This run uses the IHP SG13G2 PDK with a modified .lib file. The gates' delay, capacitance and power values were changed, so the results differ from those of the original IHP SG13G2. The other PDK files (.lef, .gds, wire RC) are unchanged.

[src/rtl/exc_ctrl.sv]
// exc_ctrl: M-stage exception/interrupt/ERET sequencer beside CP0.
// Optional macro EXC_DELAY_SLOT_EN: record delay-slot EPC/BD from m_bd.
module exc_ctrl #(
  parameter logic [31:0] HANDLER_ADDR = 32'h0000_4180,
  parameter int unsigned DRAIN_CYCLES = 2
) (
  input  logic        clk,
  input  logic        reset,
  input  logic        m_valid,
  input  logic [31:0] m_pc,
  input  logic        m_exc,
  input  logic [4:0]  m_exc_code,
  input  logic        m_bd,
  input  logic        m_eret,
  input  logic [5:0]  hw_int,
  input  logic [5:0]  sr_im,
  input  logic        sr_ie,
  input  logic        sr_exl,
  input  logic [31:0] cp0_epc,
  output logic        cp0_exc_we,
  output logic [4:0]  cp0_exc_code,
  output logic [31:0] cp0_epc_out,
  output logic        cp0_bd_out,
  output logic        cp0_exl_clr,
  output logic        flush,
  output logic        redirect,
  output logic [31:0] redirect_pc,
  output logic        busy
);

  typedef enum logic [1:0] {
    IDLE,
    REDIR,
    DRAIN
  } state_t;

  state_t      state_q, state_d;
  logic [2:0]  cnt_q, cnt_d;
  logic [31:0] tgt_q, tgt_d;
  logic        redirect_q, redirect_d;
  logic [31:0] rpc_q, rpc_d;
  logic        busy_q, busy_d;

  logic        int_req;
  logic        sel_ok;
  logic        take_int;
  logic        take_exc;
  logic        take_eret;
  logic        take_trap;
  logic [31:0] epc_base;
  logic [31:0] epc_rec;
  logic        bd_rec;
  logic        unused_pc_lsb;

  assign int_req   = sr_ie & ~sr_exl & |(hw_int & sr_im);
  assign sel_ok    = (state_q == IDLE) & m_valid & ~reset;
  assign take_int  = sel_ok & int_req;
  assign take_exc  = sel_ok & ~int_req & m_exc & ~sr_exl;
  assign take_eret = sel_ok & ~int_req & ~(m_exc & ~sr_exl)
                   & m_eret & sr_exl;
  assign take_trap = take_int | take_exc;

  assign epc_base      = {m_pc[31:2], 2'b00};
  assign unused_pc_lsb = ^m_pc[1:0];

`ifdef EXC_DELAY_SLOT_EN
  // A trapped delay-slot instruction must restart at its branch.
  assign epc_rec = m_bd ? epc_base - 32'd4 : epc_base;
  assign bd_rec  = m_bd;
`else
  logic unused_bd;
  assign unused_bd = m_bd;
  assign epc_rec   = epc_base;
  assign bd_rec    = 1'b0;
`endif

  always_comb begin
    cp0_exc_we   = take_trap;
    cp0_exc_code = take_exc ? m_exc_code : 5'd0;
    cp0_epc_out  = take_trap ? epc_rec : 32'd0;
    cp0_bd_out   = take_trap & bd_rec;
    cp0_exl_clr  = take_eret;
    flush        = take_trap | take_eret | (redirect_q & ~reset);
    redirect     = redirect_q;
    redirect_pc  = rpc_q;
    busy         = busy_q;
  end

  always_comb begin
    state_d = state_q;
    cnt_d   = cnt_q;
    tgt_d   = tgt_q;
    unique case (state_q)
      IDLE: begin
        if (take_trap) begin
          tgt_d   = HANDLER_ADDR;
          state_d = REDIR;
        end else if (take_eret) begin
          tgt_d   = cp0_epc;
          state_d = REDIR;
        end
      end
      REDIR: begin
        cnt_d   = DRAIN_CYCLES[2:0];
        state_d = DRAIN;
      end
      DRAIN: begin
        cnt_d = cnt_q - 3'd1;
        if (cnt_q <= 3'd1) state_d = IDLE;
      end
      default: state_d = IDLE;
    endcase
    redirect_d = (state_d == REDIR);
    rpc_d      = redirect_d ? tgt_d : 32'd0;
    busy_d     = (state_d != IDLE);
  end

  always_ff @(posedge clk) begin
    if (reset) begin
      state_q    <= IDLE;
      cnt_q      <= 3'd0;
      tgt_q      <= 32'd0;
      redirect_q <= 1'b0;
      rpc_q      <= 32'd0;
      busy_q     <= 1'b0;
    end else begin
      state_q    <= state_d;
      cnt_q      <= cnt_d;
      tgt_q      <= tgt_d;
      redirect_q <= redirect_d;
      rpc_q      <= rpc_d;
      busy_q     <= busy_d;
    end
  end

endmodule
[config.mk]
export PLATFORM = ihp-sg13g2
export DESIGN_NAME = exc_ctrl
export DESIGN_NICKNAME = d
export VERILOG_FILES = /design/src/rtl/exc_ctrl.sv
export SDC_FILE = /design/constraint.sdc
export NUM_CORES = 1
export LEC_CHECK = 0
export BUFFER_PORTS_ARGS = -buffer_cell sg13g2_buf_2
export CAP_MARGIN = 20
export CORE_ASPECT_RATIO = 1.75
export CORE_MARGIN = 20
export CORE_UTILIZATION = 34
export DETAILED_ROUTE_END_ITERATION = 6
export GPL_ROUTABILITY_DRIVEN = 0
export LIB_FILES = /design/modified/sg13g2_stdcell_typ_1p20V_25C.lib
export PLACE_DENSITY = 0.76
export SYNTH_ARGS = -nofsm -noshare
export SYNTH_HDL_FRONTEND = slang
export SYNTH_SLANG_ARGS = --single-unit
[constraint.sdc]
create_clock -name clk -period 0.8 [get_ports clk]
set_input_delay 0.08 -clock clk [delete_from_list [all_inputs] [get_ports clk]]
set_output_delay 0.08 -clock clk [all_outputs]
set_load 0.01 [all_outputs]
[ihp-sg13g2_excerpts/config.mk]
# Excerpt of ihp-sg13g2/config.mk
# The design's config.mk overrides what is set with ?=.
export DONT_USE_CELLS += \
sg13g2_lgcp_1 \
sg13g2_sighold \
sg13g2_slgcp_1 \
sg13g2_dfrbp_2
export CORE_MARGIN ?= 17.5
export PLACE_DENSITY ?= 0.65
export MIN_ROUTING_LAYER    ?= Metal2
export MAX_ROUTING_LAYER    ?= Metal5
[ihp-sg13g2_excerpts/tech.lef]
# Excerpt of ihp-sg13g2/lef/sg13g2_tech.lef
LAYER Metal1
  TYPE ROUTING ;
  DIRECTION HORIZONTAL ;
  PITCH 0.42 ;
  WIDTH 0.16 ;
END Metal1
LAYER Metal2
  TYPE ROUTING ;
  DIRECTION VERTICAL ;
  PITCH 0.48 ;
  WIDTH 0.20 ;
END Metal2
LAYER Metal3
  TYPE ROUTING ;
  DIRECTION HORIZONTAL ;
  PITCH 0.42 ;
  WIDTH 0.20 ;
END Metal3
LAYER Metal4
  TYPE ROUTING ;
  DIRECTION VERTICAL ;
  PITCH 0.48 ;
  WIDTH 0.20 ;
END Metal4
LAYER Metal5
  TYPE ROUTING ;
  DIRECTION HORIZONTAL ;
  PITCH 0.42 ;
  WIDTH 0.20 ;
END Metal5
# Excerpt of ihp-sg13g2/lef/sg13g2_stdcell.lef
SITE CoreSite
  CLASS CORE ;
  SIZE 0.48 BY 3.78 ;
END CoreSite
[ihp-sg13g2_excerpts/setRC.tcl]
# Excerpt of ihp-sg13g2/setRC.tcl
# kohm/um and pF/um, for estimates until the routed wires are extracted.
set_layer_rc -layer Metal2 -resistance 2.53519E-03 -capacitance 1.69121E-04
set_layer_rc -layer Metal3 -resistance 1.54329E-03 -capacitance 1.82832E-04
set_layer_rc -layer Metal4 -resistance 6.31424E-04 -capacitance 1.66454E-04
set_layer_rc -layer Metal5 -resistance 6.84051E-04 -capacitance 8.57431E-05
set_wire_rc -signal -resistance 2.07259E-03 -capacitance 1.73072E-04
set_wire_rc -clock -resistance 2.48603E-03 -capacitance 1.44812E-04
[ihp-sg13g2_excerpts/modified/cells.lib]
/* modified .lib (not the original values) */
/* An excerpt, not the whole library; the values are the modified ones that the flow read. It holds,
   for a selection of cell families, the type with the most instances after synthesis of the first
   run. Some cells of the worst setup path after layout of the first run are included. Some of that
   path's arcs have their delay table, with only the index points near the path's slews and loads.
   The other tables are samples, cut to their first index points. Everything else is left out. */
/* /design/modified/sg13g2_stdcell_typ_1p20V_25C.lib (modified) */
library (sg13g2_stdcell_typ_1p20V_25C) {
  delay_model : table_lookup;
  capacitive_load_unit (1,pf);
  leakage_power_unit : "1pW";
  time_unit : "1ns";
  voltage_unit : "1V";
  input_threshold_pct_fall : 50;
  input_threshold_pct_rise : 50;
  nom_voltage : 1.2;
  output_threshold_pct_fall : 50;
  output_threshold_pct_rise : 50;
  slew_lower_threshold_pct_fall : 20;
  slew_lower_threshold_pct_rise : 20;
  slew_upper_threshold_pct_fall : 80;
  slew_upper_threshold_pct_rise : 80;
  power_lut_template (POWER_7x7ds1) {
    variable_1 : input_transition_time;
    variable_2 : total_output_net_capacitance;
  }
  lu_table_template (TIMING_DELAY_7x7ds1) {
    variable_1 : input_net_transition;
    variable_2 : total_output_net_capacitance;
  }
  power_lut_template (passive_POWER_7x1ds1) {
    variable_1 : input_transition_time;
  }
  cell (sg13g2_a21oi_1) {
    area : 9.072;
    cell_leakage_power : 141.951;
    pin (Y) {
      direction : "output";
      function : "!((A1*A2)+B1)";
      max_capacitance : 0.3;
      timing () {
        related_pin : "A1";
        timing_sense : negative_unate;
        timing_type : combinational;
        cell_rise (TIMING_DELAY_7x7ds1) {
          index_1 ("0.0186, 0.0966");
          index_2 ("0.001, 0.0234, 0.039");
          values ( \
            "0.0497248, 0.189425, 0.28486", \
            "0.0770067, 0.223832, 0.319716" \
          );
        }
      }
    }
    pin (A1) {
      direction : "input";
      capacitance : 0.0030742;
    }
    pin (A2) {
      direction : "input";
      capacitance : 0.00311048;
    }
    pin (B1) {
      direction : "input";
      capacitance : 0.00293586;
    }
  }
  cell (sg13g2_and2_1) {
    area : 9.072;
    cell_leakage_power : 254.579;
    pin (X) {
      direction : "output";
      function : "(A*B)";
      max_capacitance : 0.3;
      timing () {
        related_pin : "A";
        timing_sense : positive_unate;
        timing_type : combinational;
        cell_rise (TIMING_DELAY_7x7ds1) {
          index_1 ("0.0186, 0.0966");
          index_2 ("0.001, 0.0234");
          values ( \
            "0.0669605, 0.136433", \
            "0.0994721, 0.169927" \
          );
        }
      }
      internal_power () {
        related_pin : "B";
        rise_power (POWER_7x7ds1) {
          index_1 ("0.0186, 0.0966, 0.174");
          index_2 ("0.001, 0.0234, 0.039");
          values ( \
            "0.00810521, 0.00852266, 0.0085251", \
            "0.00784949, 0.00822319, 0.00832311", \
            "0.00780291, 0.00811442, 0.00815047" \
          );
        }
      }
    }
    pin (A) {
      direction : "input";
      capacitance : 0.00289852;
    }
    pin (B) {
      direction : "input";
      capacitance : 0.00289118;
    }
  }
  cell (sg13g2_buf_8) {
    area : 23.5872;
    cell_leakage_power : 962.839;
    pin (X) {
      direction : "output";
      function : "A";
      max_capacitance : 2.4;
      timing () {
        related_pin : "A";
        timing_sense : positive_unate;
        timing_type : combinational;
        cell_rise (TIMING_DELAY_7x7ds1) {
          index_1 ("0.0186, 0.0966");
          index_2 ("0.001, 0.1872");
          values ( \
            "0.0553117, 0.127424", \
            "0.0927417, 0.166018" \
          );
        }
      }
      internal_power () {
        related_pin : "A";
        rise_power (POWER_7x7ds1) {
          index_1 ("0.0186, 0.0966, 0.174");
          index_2 ("0.001, 0.1872, 0.312");
          values ( \
            "0.042811, 0.0477072, 0.0479549", \
            "0.0419676, 0.0453557, 0.0465271", \
            "0.0424946, 0.0446465, 0.044914" \
          );
        }
      }
    }
    pin (A) {
      direction : "input";
      capacitance : 0.00907973;
    }
  }
  cell (sg13g2_dfrbpq_1) {
    area : 48.9888;
    cell_leakage_power : 546.252;
    pin (Q) {
      direction : "output";
      function : "IQ";
      max_capacitance : 0.3;
    }
    pin (CLK) {
      direction : "input";
      capacitance : 0.00274198;
      internal_power () {
        rise_power (passive_POWER_7x1ds1) {
          index_1 ("0.0186, 0.0966");
          values ( \
            "0.0109363, 0.0105539" \
          );
        }
      }
    }
    pin (D) {
      direction : "input";
      capacitance : 0.00140542;
    }
    pin (RESET_B) {
      direction : "input";
      capacitance : 0.00503579;
    }
    ff (IQ,IQN) {
      clear : "RESET_B'";
      clocked_on : "CLK";
      next_state : "D";
    }
  }
  cell (sg13g2_dfrbpq_2) {
    area : 50.8032;
    pin (Q) {
      direction : "output";
      function : "IQ";
      max_capacitance : 0.6;
      timing () {
        related_pin : "CLK";
        timing_sense : non_unate;
        timing_type : rising_edge;
        cell_fall (TIMING_DELAY_7x7ds1) {
          index_1 ("0.0186, 0.0966");
          index_2 ("0.001, 0.0468");
          values ( \
            "0.116757, 0.160418", \
            "0.143061, 0.186672" \
          );
        }
      }
    }
    pin (CLK) {
      direction : "input";
      capacitance : 0.00275127;
    }
    pin (D) {
      direction : "input";
      capacitance : 0.00140905;
    }
    pin (RESET_B) {
      direction : "input";
      capacitance : 0.00507941;
    }
    ff (IQ,IQN) {
      clear : "RESET_B'";
      clocked_on : "CLK";
      next_state : "D";
    }
  }
  cell (sg13g2_inv_1) {
    area : 5.4432;
    cell_leakage_power : 135.457;
    pin (Y) {
      direction : "output";
      function : "!(A)";
      max_capacitance : 0.3;
    }
    pin (A) {
      direction : "input";
      capacitance : 0.00298215;
    }
  }
  cell (sg13g2_inv_2) {
    area : 7.2576;
    pin (Y) {
      direction : "output";
      function : "!(A)";
      max_capacitance : 0.6;
      timing () {
        related_pin : "A";
        timing_sense : negative_unate;
        timing_type : combinational;
        cell_rise (TIMING_DELAY_7x7ds1) {
          index_1 ("0.0186, 0.0966");
          index_2 ("0.001, 0.0468");
          values ( \
            "0.011802, 0.0556394", \
            "0.0222179, 0.0836326" \
          );
        }
      }
    }
    pin (A) {
      direction : "input";
      capacitance : 0.00590188;
    }
  }
  cell (sg13g2_nand2b_1) {
    area : 9.072;
    cell_leakage_power : 141.48;
    pin (Y) {
      direction : "output";
      function : "!(!A_N*B)";
      max_capacitance : 0.3;
    }
    pin (A_N) {
      direction : "input";
      capacitance : 0.00262335;
    }
    pin (B) {
      direction : "input";
      capacitance : 0.00353968;
    }
  }
  cell (sg13g2_nand3_1) {
    area : 9.072;
    pin (Y) {
      direction : "output";
      function : "!(A*B*C)";
      max_capacitance : 0.3;
      timing () {
        related_pin : "A";
        timing_sense : negative_unate;
        timing_type : combinational;
        cell_fall (TIMING_DELAY_7x7ds1) {
          index_1 ("0.0186, 0.0966");
          index_2 ("0.001, 0.0234");
          values ( \
            "0.0347044, 0.142392", \
            "0.0548423, 0.171494" \
          );
        }
      }
    }
    pin (A) {
      direction : "input";
      capacitance : 0.00336933;
    }
    pin (B) {
      direction : "input";
      capacitance : 0.0035211;
    }
    pin (C) {
      direction : "input";
      capacitance : 0.00348563;
    }
  }
  cell (sg13g2_nor2b_1) {
    area : 9.072;
    cell_leakage_power : 168.033;
    pin (Y) {
      direction : "output";
      function : "!(A+!B_N)";
      max_capacitance : 0.3;
    }
    pin (A) {
      direction : "input";
      capacitance : 0.00415134;
    }
    pin (B_N) {
      direction : "input";
      capacitance : 0.00321762;
    }
  }
  cell (sg13g2_nor3_2) {
    area : 16.3296;
    pin (Y) {
      direction : "output";
      function : "!(A+B+C)";
      max_capacitance : 0.6;
      timing () {
        related_pin : "B";
        timing_sense : negative_unate;
        timing_type : combinational;
        cell_rise (TIMING_DELAY_7x7ds1) {
          index_1 ("0.0186, 0.0966");
          index_2 ("0.001, 0.0468, 0.078");
          values ( \
            "0.0718142, 0.299028, 0.451376", \
            "0.0990604, 0.331322, 0.484271" \
          );
        }
      }
    }
    pin (A) {
      direction : "input";
      capacitance : 0.00817876;
    }
    pin (B) {
      direction : "input";
      capacitance : 0.00816756;
    }
    pin (C) {
      direction : "input";
      capacitance : 0.00791203;
    }
  }
  cell (sg13g2_o21ai_1) {
    area : 9.072;
    cell_leakage_power : 272.276;
    pin (Y) {
      direction : "output";
      function : "!((A1+A2)*B1)";
      max_capacitance : 0.3;
      timing () {
        related_pin : "A1";
        timing_sense : negative_unate;
        timing_type : combinational;
        cell_rise (TIMING_DELAY_7x7ds1) {
          index_1 ("0.0186, 0.0966");
          index_2 ("0.001, 0.0234, 0.039");
          values ( \
            "0.0655047, 0.219154, 0.324364", \
            "0.0934413, 0.250911, 0.356399" \
          );
        }
      }
    }
    pin (A1) {
      direction : "input";
      capacitance : 0.00455159;
    }
    pin (A2) {
      direction : "input";
      capacitance : 0.00450981;
    }
    pin (B1) {
      direction : "input";
      capacitance : 0.004333;
    }
  }
  cell (sg13g2_or2_1) {
    area : 9.072;
    cell_leakage_power : 202.215;
    pin (X) {
      direction : "output";
      function : "(A+B)";
      max_capacitance : 0.3;
      timing () {
        related_pin : "A";
        timing_sense : positive_unate;
        timing_type : combinational;
        cell_rise (TIMING_DELAY_7x7ds1) {
          index_1 ("0.0186, 0.0966");
          index_2 ("0.001, 0.0234");
          values ( \
            "0.060876, 0.132128", \
            "0.101013, 0.17283" \
          );
        }
      }
    }
    pin (A) {
      direction : "input";
      capacitance : 0.00343156;
    }
    pin (B) {
      direction : "input";
      capacitance : 0.003193;
    }
  }
  cell (sg13g2_tiehi) {
    area : 7.2576;
    cell_leakage_power : 107.422;
    pin (L_HI) {
      direction : "output";
      function : "1";
    }
  }
}
# results with the modified .lib
# The excerpt's cells in the synthesized netlist of the first run

Instances and area:

| library cell                  | number | area of all instances (um^2) |
|---|---|---|
| and2_1                        | 66     | 598.8 |
| dfrbpq_1                      | 38     | 1,861.6 |
| buf_8                         | 6      | 141.5 |
| a21oi_1                       | 4      | 36.3 |
| nand2b_1                      | 4      | 36.3 |
| o21ai_1                       | 4      | 36.3 |
| nand3_1                       | 3      | 27.2 |
| nor2b_1                       | 3      | 27.2 |
| or2_1                         | 3      | 27.2 |
| inv_1                         | 3      | 16.3 |
| inv_2                         | 1      | 7.3 |
| tiehi                         | 1      | 7.3 |
| types not in the excerpt (14) | 28     | 293.8 |
| all cells                     | 164    | 3,117.0 |

# Cell delays on the worst setup path of the routed design of the first run

Extracted parasitics: loads include the wires, and delays are computed at the effective capacitance, not at the whole load.

Path type: reg-to-output
Clock arrival at the launching flip-flop: 0.2214 ns

Arc by arc:

| library cell | pins     | edges        | wire delay to the input (ns) | input slew (ns) | load (pF) | cell delay (ns) |
|---|---|---|---|---|---|---|
| dfrbpq_2     | CLK to Q | rise to fall | 0.0000                       | 0.0413          | 0.0190    | 0.1416 |
| nor3_2       | B to Y   | fall to rise | 0.0001                       | 0.0293          | 0.0053    | 0.0968 |
| nand3_1      | A to Y   | rise to fall | 0.0000                       | 0.0785          | 0.0075    | 0.0832 |
| inv_2        | A to Y   | fall to rise | 0.0001                       | 0.0712          | 0.0239    | 0.0466 |
| buf_8        | A to X   | rise to rise | 0.0002                       | 0.0417          | 0.0351    | 0.0795 |
| buf_16       | A to X   | rise to rise | 0.0005                       | 0.0305          | 0.0344    | 0.0675 |
| and2_1       | A to X   | rise to rise | 0.0005                       | 0.0225          | 0.0068    | 0.0867 |
| buf_2        | A to X   | rise to rise | 0.0001                       | 0.0403          | 0.0144    | 0.0862 |

Arrival: 0.9112 ns
Required time: 0.7200 ns
Path slack: -0.1912 ns

# results with the modified .lib
==> impl_metrics.toml, run 1 <==
[timing]
slew_headroom_pct = 94.4
skew_ns = 0.00237
layout_setup_ws_ns = -0.191
final.min_clock_period_ns = 0.991
fmax_ghz = 1.01
hold_viol = 0
drv_slew = 0
rsz0062_at_grt = "yes"
holdWs_ns = 0.0383
setup_viol = 64
drv_fanout = 0
fin_crit_sh_pct = 124
worst_pin_slew_ns = 0.140

[route]
route.detailed.drc = 0
wire_per_inst_um = 24.5
dr.pass1.iters = 4
drt_iter0_drc = 69
vias = 1793
routed_wirelength_um = 10200
viasPerCell = 4.29
drtAntennaViolNets = 0

[layout]
final_nets = 502
final_layout_size_suffix_gt1_share_pct = 45.7
antennaDiodeCount = 0
final_cell_mix = "buf_2, and2_1, tiehi"
syn_to_final_growth_pct = 85.8
layout_commonest_cell = "buf_2"

[worst_hold_path]
min_from = "cp0_epc[14]"
holdPathEnd = "redirect_pc[14]"
hp-class = "input pin to flop"
whs_path_depth = 2

[grt]
grt_antenna_before_repair = 0
track_usage_pct = 7.53
grt_overflow = 0
grt_pass1_vias = 1810
grt_max_degree = 9
grt_pass1_wl_um = 14300

[critical_path]
critPathLaunchType = "flop"
crit_fanout = 8
critical_path_class = "flop to primary output"
regToRegStartpoint = "state_q[1]"
max_stage_delay_ns = 0.14
worstReg2RegEnd = "redirect_pc[25]"
cp_data_required_time_ns = 0.72
reg2reg_slack_ns = -0.05
worstPathCellList = "nor3_2 > nand3_1 > inv_2 > buf_8 > buf_16 > and2_1 > buf_2"
cp_slowest_cell = "dfrbpq_2"
endpoint_kind = "primary output"
cp_data_arrival_time_ns = 0.91
reg2reg_depth = 7

[power]
p_switching_uw = 680
p_per_area_mw_per_mm2 = 736
seqPwrFrac_pct = 61.6
swShare_pct = 16.0
clock_power_share_pct = 23.9
total_power_uw = 4260
combPwrFrac_pct = 14.5
irDropWorstVdd_v = 0.00655
cellLeakagePower_uw = 0.397
p_int_uw = 3580

[placement]
io_buffers = 157
pre_cts_ws_ns = -0.0807
dp_hpwl_um = 8290

[die]
die_area_mm2 = 0.0187
taps = 0
num_rows = 32
die_w_um = 112
pin_count = 164
coreArea_mm2 = 0.00871
die_y_um = 167
start_util_pct = 35.8

[cts]
cts-root-buf = "buf_4"
clk_pin_slew_worst_paths_ns = 0.04
htreeDepth = 3
cts_tree = "done"
max-clock-path-buffers = 2
clock_sinks = 38
insertion_delay_ns = 0.22
numCtsBuffers = 9

[synthesis]
syn_area_per_cell_um2 = 19.0
ys_seq_area_share_pct = 59.7
yosysWarnings = 1
ys_ff_latch = 38
syn-instance-count = 164
ys_types = 26
synth_area_mm2 = 0.00312

[run]
drv_cap = 0

[outcome]
violations = "setup timing"
outcome = "finished, violations left"
[logic make-up (layout without fill, tap and decap cells)]
group           after synthesis  after routing  synth area share (%)
buf+inv                      19            234                  7.74
compound gates               15             15                  5.06
other cells                   2             41                 0.466
flops                        38             38                  59.7
simple gates                 90             90                  27.0
[cell usage after synthesis]
cell	count	area share, %
and2_1	66	19
dfrbpq_1	38	60
buf_2	6	1.7
buf_8	6	4.5
a21oi_1	4	1.2
nand2b_1	4	1.2
o21ai_1	4	1.2
a21o_1	3	1.2
a22oi_1	3	1.0
buf_1	3	0.70
inv_1	3	0.52
nand3_1	3	0.87
nor2_1	3	0.70
nor2b_1	3	0.87
or2_1	3	0.87
or3_1	2	0.81
a221oi_1	1	0.47
inv_2	1	0.23
nand2_1	1	0.23
nand2b_2	1	0.47
nand4_1	1	0.35
nor3_1	1	0.29
nor4_2	1	0.70
or4_1	1	0.47
tiehi	1	0.23
tielo	1	0.23
[how the worst max path moves through the flow]
stage,startpoint,to,slack (ns),cells past startpoint
floorplan,reset,cp0_epc_out[22],-0.004,8
global placement,reset,cp0_epc_out[27],-0.07,9
detailed placement,reset,cp0_epc_out[18],-0.08,9
CTS,state_q[0],cp0_epc_out[18],-0.23,7
global route,state_q[1],cp0_epc_out[13],-0.27,7
finish,state_q[1],cp0_epc_out[13],-0.19,7
[flip-flops by register name, summed over array words and instances (netlist names)]
signal	cells
cnt_q	3
redirect_pc	32
state_q	2
busy	1
[critical path: cells and delay by family (launching register included)]
kind / cells / cell delay (ns)
buffers and inverters: 4 / 0.29
AND/OR/NAND/NOR: 3 / 0.27
flip-flops: 1 / 0.14
[what timing repair did]
action | 4_1_cts | 5_1_grt
setup buffers | 7 | 3
hold buffers | 28 | 1
resized for setup | 10 | 7
pin swaps | 29 | 6
endpoints found under the setup margin | 46 | 74
hold endpoints to repair | 28 | 1
[power groups by stage]
stage / combinational, uW / sequential [uW] / clock, uW
final: 618 / 2630 / 1020
after global routing: 661 / 2630 / 1130
after detailed placement: 472 / 2660 / 0
after floorplan: 216 / 2660 / 0
after global placement: 464 / 2650 / 0
after CTS: 587 / 2620 / 1060
[metal layers]
layer	GRT usage, %	vias to the layer above	routed length, um
Metal2	21.0	759	6140
Metal5	0	-	0
Metal4	0	0	106
Metal3	10.4	26	4000
Metal1	-	1008	-
[layout make-up]
| type | count | area, um2 |
|---|---|---|
| clock buffers | 14 | 167 |
| inverters | 4 | 23.6 |
| multi-input cells | 105 | 1020 |
| clock inverters | 2 | 10.9 |
| repair buffers | 214 | 2410 |
| flip-flops and latches | 38 | 1870 |
| fillers | 431 | 2920 |
| tie cells | 41 | 298 |
[through the flow]
stage	utilization (%)	TNS, ns	cell area (um2)	instances
6_report	66.5	-7.29	5790	418
5_1_grt	66.5	-11.99	5790	418
4_1_cts	65.1	-7.83	5670	415
3_5_place_dp	56.7	-3.10	4940	367
3_3_place_gp	56.7	-2.45	4940	367
2_1_floorplan	-	-0.0890	3540	203
Power figures use the tool's default switching activity.
==> run 2: changes to the inputs <==
ABC_AREA = 1   (was default)
CORE_UTILIZATION = 40   (was 34)
PLACE_DENSITY = 0.86   (was 0.76)
clock period = 1 ns   (was 0.8 ns; I/O delays follow)
# results with the modified .lib
==> impl_metrics.toml, run 2 <==
[layout]
fin_area_mm2 = 0.00659
multi_input_area_mm2 = 0.00107
layout_commonest_cell = "buf_2"
regArea_mm2 = 0.00187
final_nets = 583
largest_register_ffs = 32
final_cell_mix = "buf_2, nand2_2, inv_1"
final_layout_size_suffix_gt1_share_pct = 55.5
fill_cells = 341
syn_to_final_growth_pct = 84.1
antennaDiodeCount = 0

[timing]
fmax_ghz = 0.995
rsz0062_at_grt = "yes"
slew_headroom_pct = 94.8
drv_slew = 0
layout_setup_ws_ns = -0.00549
final.min_clock_period_ns = 1.01
setup_viol = 1
drv_fanout = 0
skew_ns = 0.00552
fin_crit_sh_pct = 101
worst_pin_slew_ns = 0.130
hold_viol = 0

[grt]
grt_pass1_wl_um = 16000
grt_overflow = 0
grt_max_degree = 9
track_usage_pct = 8.67
grt_antenna_before_repair = 0
grt_pass1_vias = 2121

[power]
p_per_area_mw_per_mm2 = 517
irDropWorstVdd_v = 0.00762
cellLeakagePower_uw = 0.322

[route]
route.detailed.drc = 0
drtAntennaViolNets = 0
routed_wirelength_um = 13400
vias = 2307
wire_per_inst_um = 27.1
drt_iter0_drc = 93
viasPerCell = 4.67
dr.pass1.iters = 4

[run]
drv_cap = 0

[critical_path]
cp_data_arrival_time_ns = 0.91
critPathLaunchType = "flop"
max_stage_delay_ns = 0.14
critical_path_class = "flop to primary output"
crit_fanout = 7
cp_num_buf_inv = 7
cp_slowest_cell = "dfrbpq_2"
worstPathCellList = "inv_2 > nand2_2 > inv_4 > nand2_2 > inv_2 > nand2_2 > inv_8 > buf_1 > nand2_2 > inv_2 > buf_8"
path_common_cell = "nand2_2"
path_delay_family = "buffers and inverters"
cp_data_required_time_ns = 0.90
endpoint_kind = "primary output"

[synthesis]
synthTopCellsByCount = "inv_1, nand2_1, dfrbpq_1"
ys_types = 18
yosysTopAreaCell = "dfrbpq_1"
yosysWarnings = 1
ys_seq_area_share_pct = 52.0
yosysMostFrequentCell = "inv_1"
syn_area_per_cell_um2 = 14.3
synth_top_cells_by_area = "dfrbpq_1, inv_1, nand2_1, nand2_2, buf_16"
yosys.area.top_type_share_pct = 52.0
synth_area_mm2 = 0.00358
syn-instance-count = 251
ys_ff_latch = 38
synth-main-ff-cell = "dfrbpq_1"

[die]
taps = 0
start_util_pct = 41.7
die_w_um = 112
die_area_mm2 = 0.0184
num_rows = 32
pin_count = 164
die_y_um = 165
coreArea_mm2 = 0.00859

[cts]
htreeDepth = 3
clk_pin_slew_worst_paths_ns = 0.04
cts_tree = "done"
clock_sinks = 38
insertion_delay_ns = 0.23
cts-root-buf = "buf_4"
max-clock-path-buffers = 2
numCtsBuffers = 9

[outcome]
violations = "setup timing"
outcome = "finished, violations left"

[placement]
dpl_cell_area_mm2 = 0.00514
dp_hpwl_um = 9160
pre_cts_ws_ns = 0.0876
io_buffers = 157

[worst_hold_path]
hp-class = "input pin to flop"
run 2: changes by cell type after synthesis, moves of 3 or more:
cell,change
nand2_1,+60
inv_2,+3
a21oi_1,-4
or2_1,-3
nand2_2,+31
buf_16,+3
inv_1,+79
and2_1,-66
a22oi_1,-3
nor2b_1,-3
nor2_1,-3
buf_8,-5
nand3_1,+6
run 2: metal layers:
metal	vias to the layer above	routed length [um]	global-route usage [%]
Metal1	1155	-	-
Metal2	1047	8840	29.5
Metal3	105	3320	8.11
Metal4	0	1210	0.215
Metal5	-	0	0
run 2: worst min-delay path, stage by stage:
cell     delay (ns)
buf_2          0.06
nand4_1        0.04
nand2_1        0.04
run 2: worst paths after layout:
kind | startpoint | end | slack (ns) | depth (start not counted)
worst max-delay path | state_q[1] | cp0_epc_out[19] | -0.005 | 11
worst min-delay path | cp0_epc[8] | redirect_pc[8] | 0.03 | 3
worst max register to register | state_q[1] | redirect_pc[4] | 0.21 | 9
worst min register to register | cnt_q[2] | cnt_q[2] | 0.29 | 3
run 2: logic make-up (layout without fill, tap and decap cells):
logic type / after synthesis / after routing / share of synthesized area (%)
simple gates: 106 / 106 / 25.5
flops: 38 / 38 / 52.0
compound gates: 4 / 4 / 1.12
buf+inv: 101 / 305 / 21.0
other cells: 2 / 41 / 0.405
run 2: metrics by stage:
| step | TNS, ns | hold WS, ns | cells | total power, uW | util [%] |
|---|---|---|---|---|---|
| 6_report | -0.00549 | 0.0290 | 494 | 3410 | 76.7 |
| 5_1_grt | -0.655 | 0.0134 | 494 | 3530 | 76.7 |
| 4_1_cts | 0 | 0.0233 | 487 | 3290 | 68.2 |
| 3_5_place_dp | 0 | 0.222 | 445 | 2470 | 59.8 |
| 3_3_place_gp | 0 | 0.220 | 445 | 2460 | 59.8 |
| 2_1_floorplan | 0 | 0.154 | 290 | 2270 | - |
run 2: final cells by class:
cell class / count / area share (%)
flip-flops and latches: 38 / 28.3
repair buffers: 206 / 40.0
multi-input cells: 110 / 16.2
tie cells: 41 / 4.52
inverters: 88 / 8.84
clock inverters: 2 / 0.165
clock buffers: 9 / 1.98
run 2: power breakdown:
group / total, uW / switching [uW] / internal [uW]
Clock: 731 / 342 / 390
Sequential: 2090 / 9.14 / 2080
Combinational: 589 / 238 / 351
Total: 3410 / 589 / 2820
run 2: repair_timing:
item / in CTS / in global routing
pin swaps: 1 / 1
hold buffers: 29 / 0
setup buffers: 2 / 7
gates resized for setup: 14 / 95
hold endpoints to repair: 29 / 0
endpoints found under the setup margin: 30 / 33
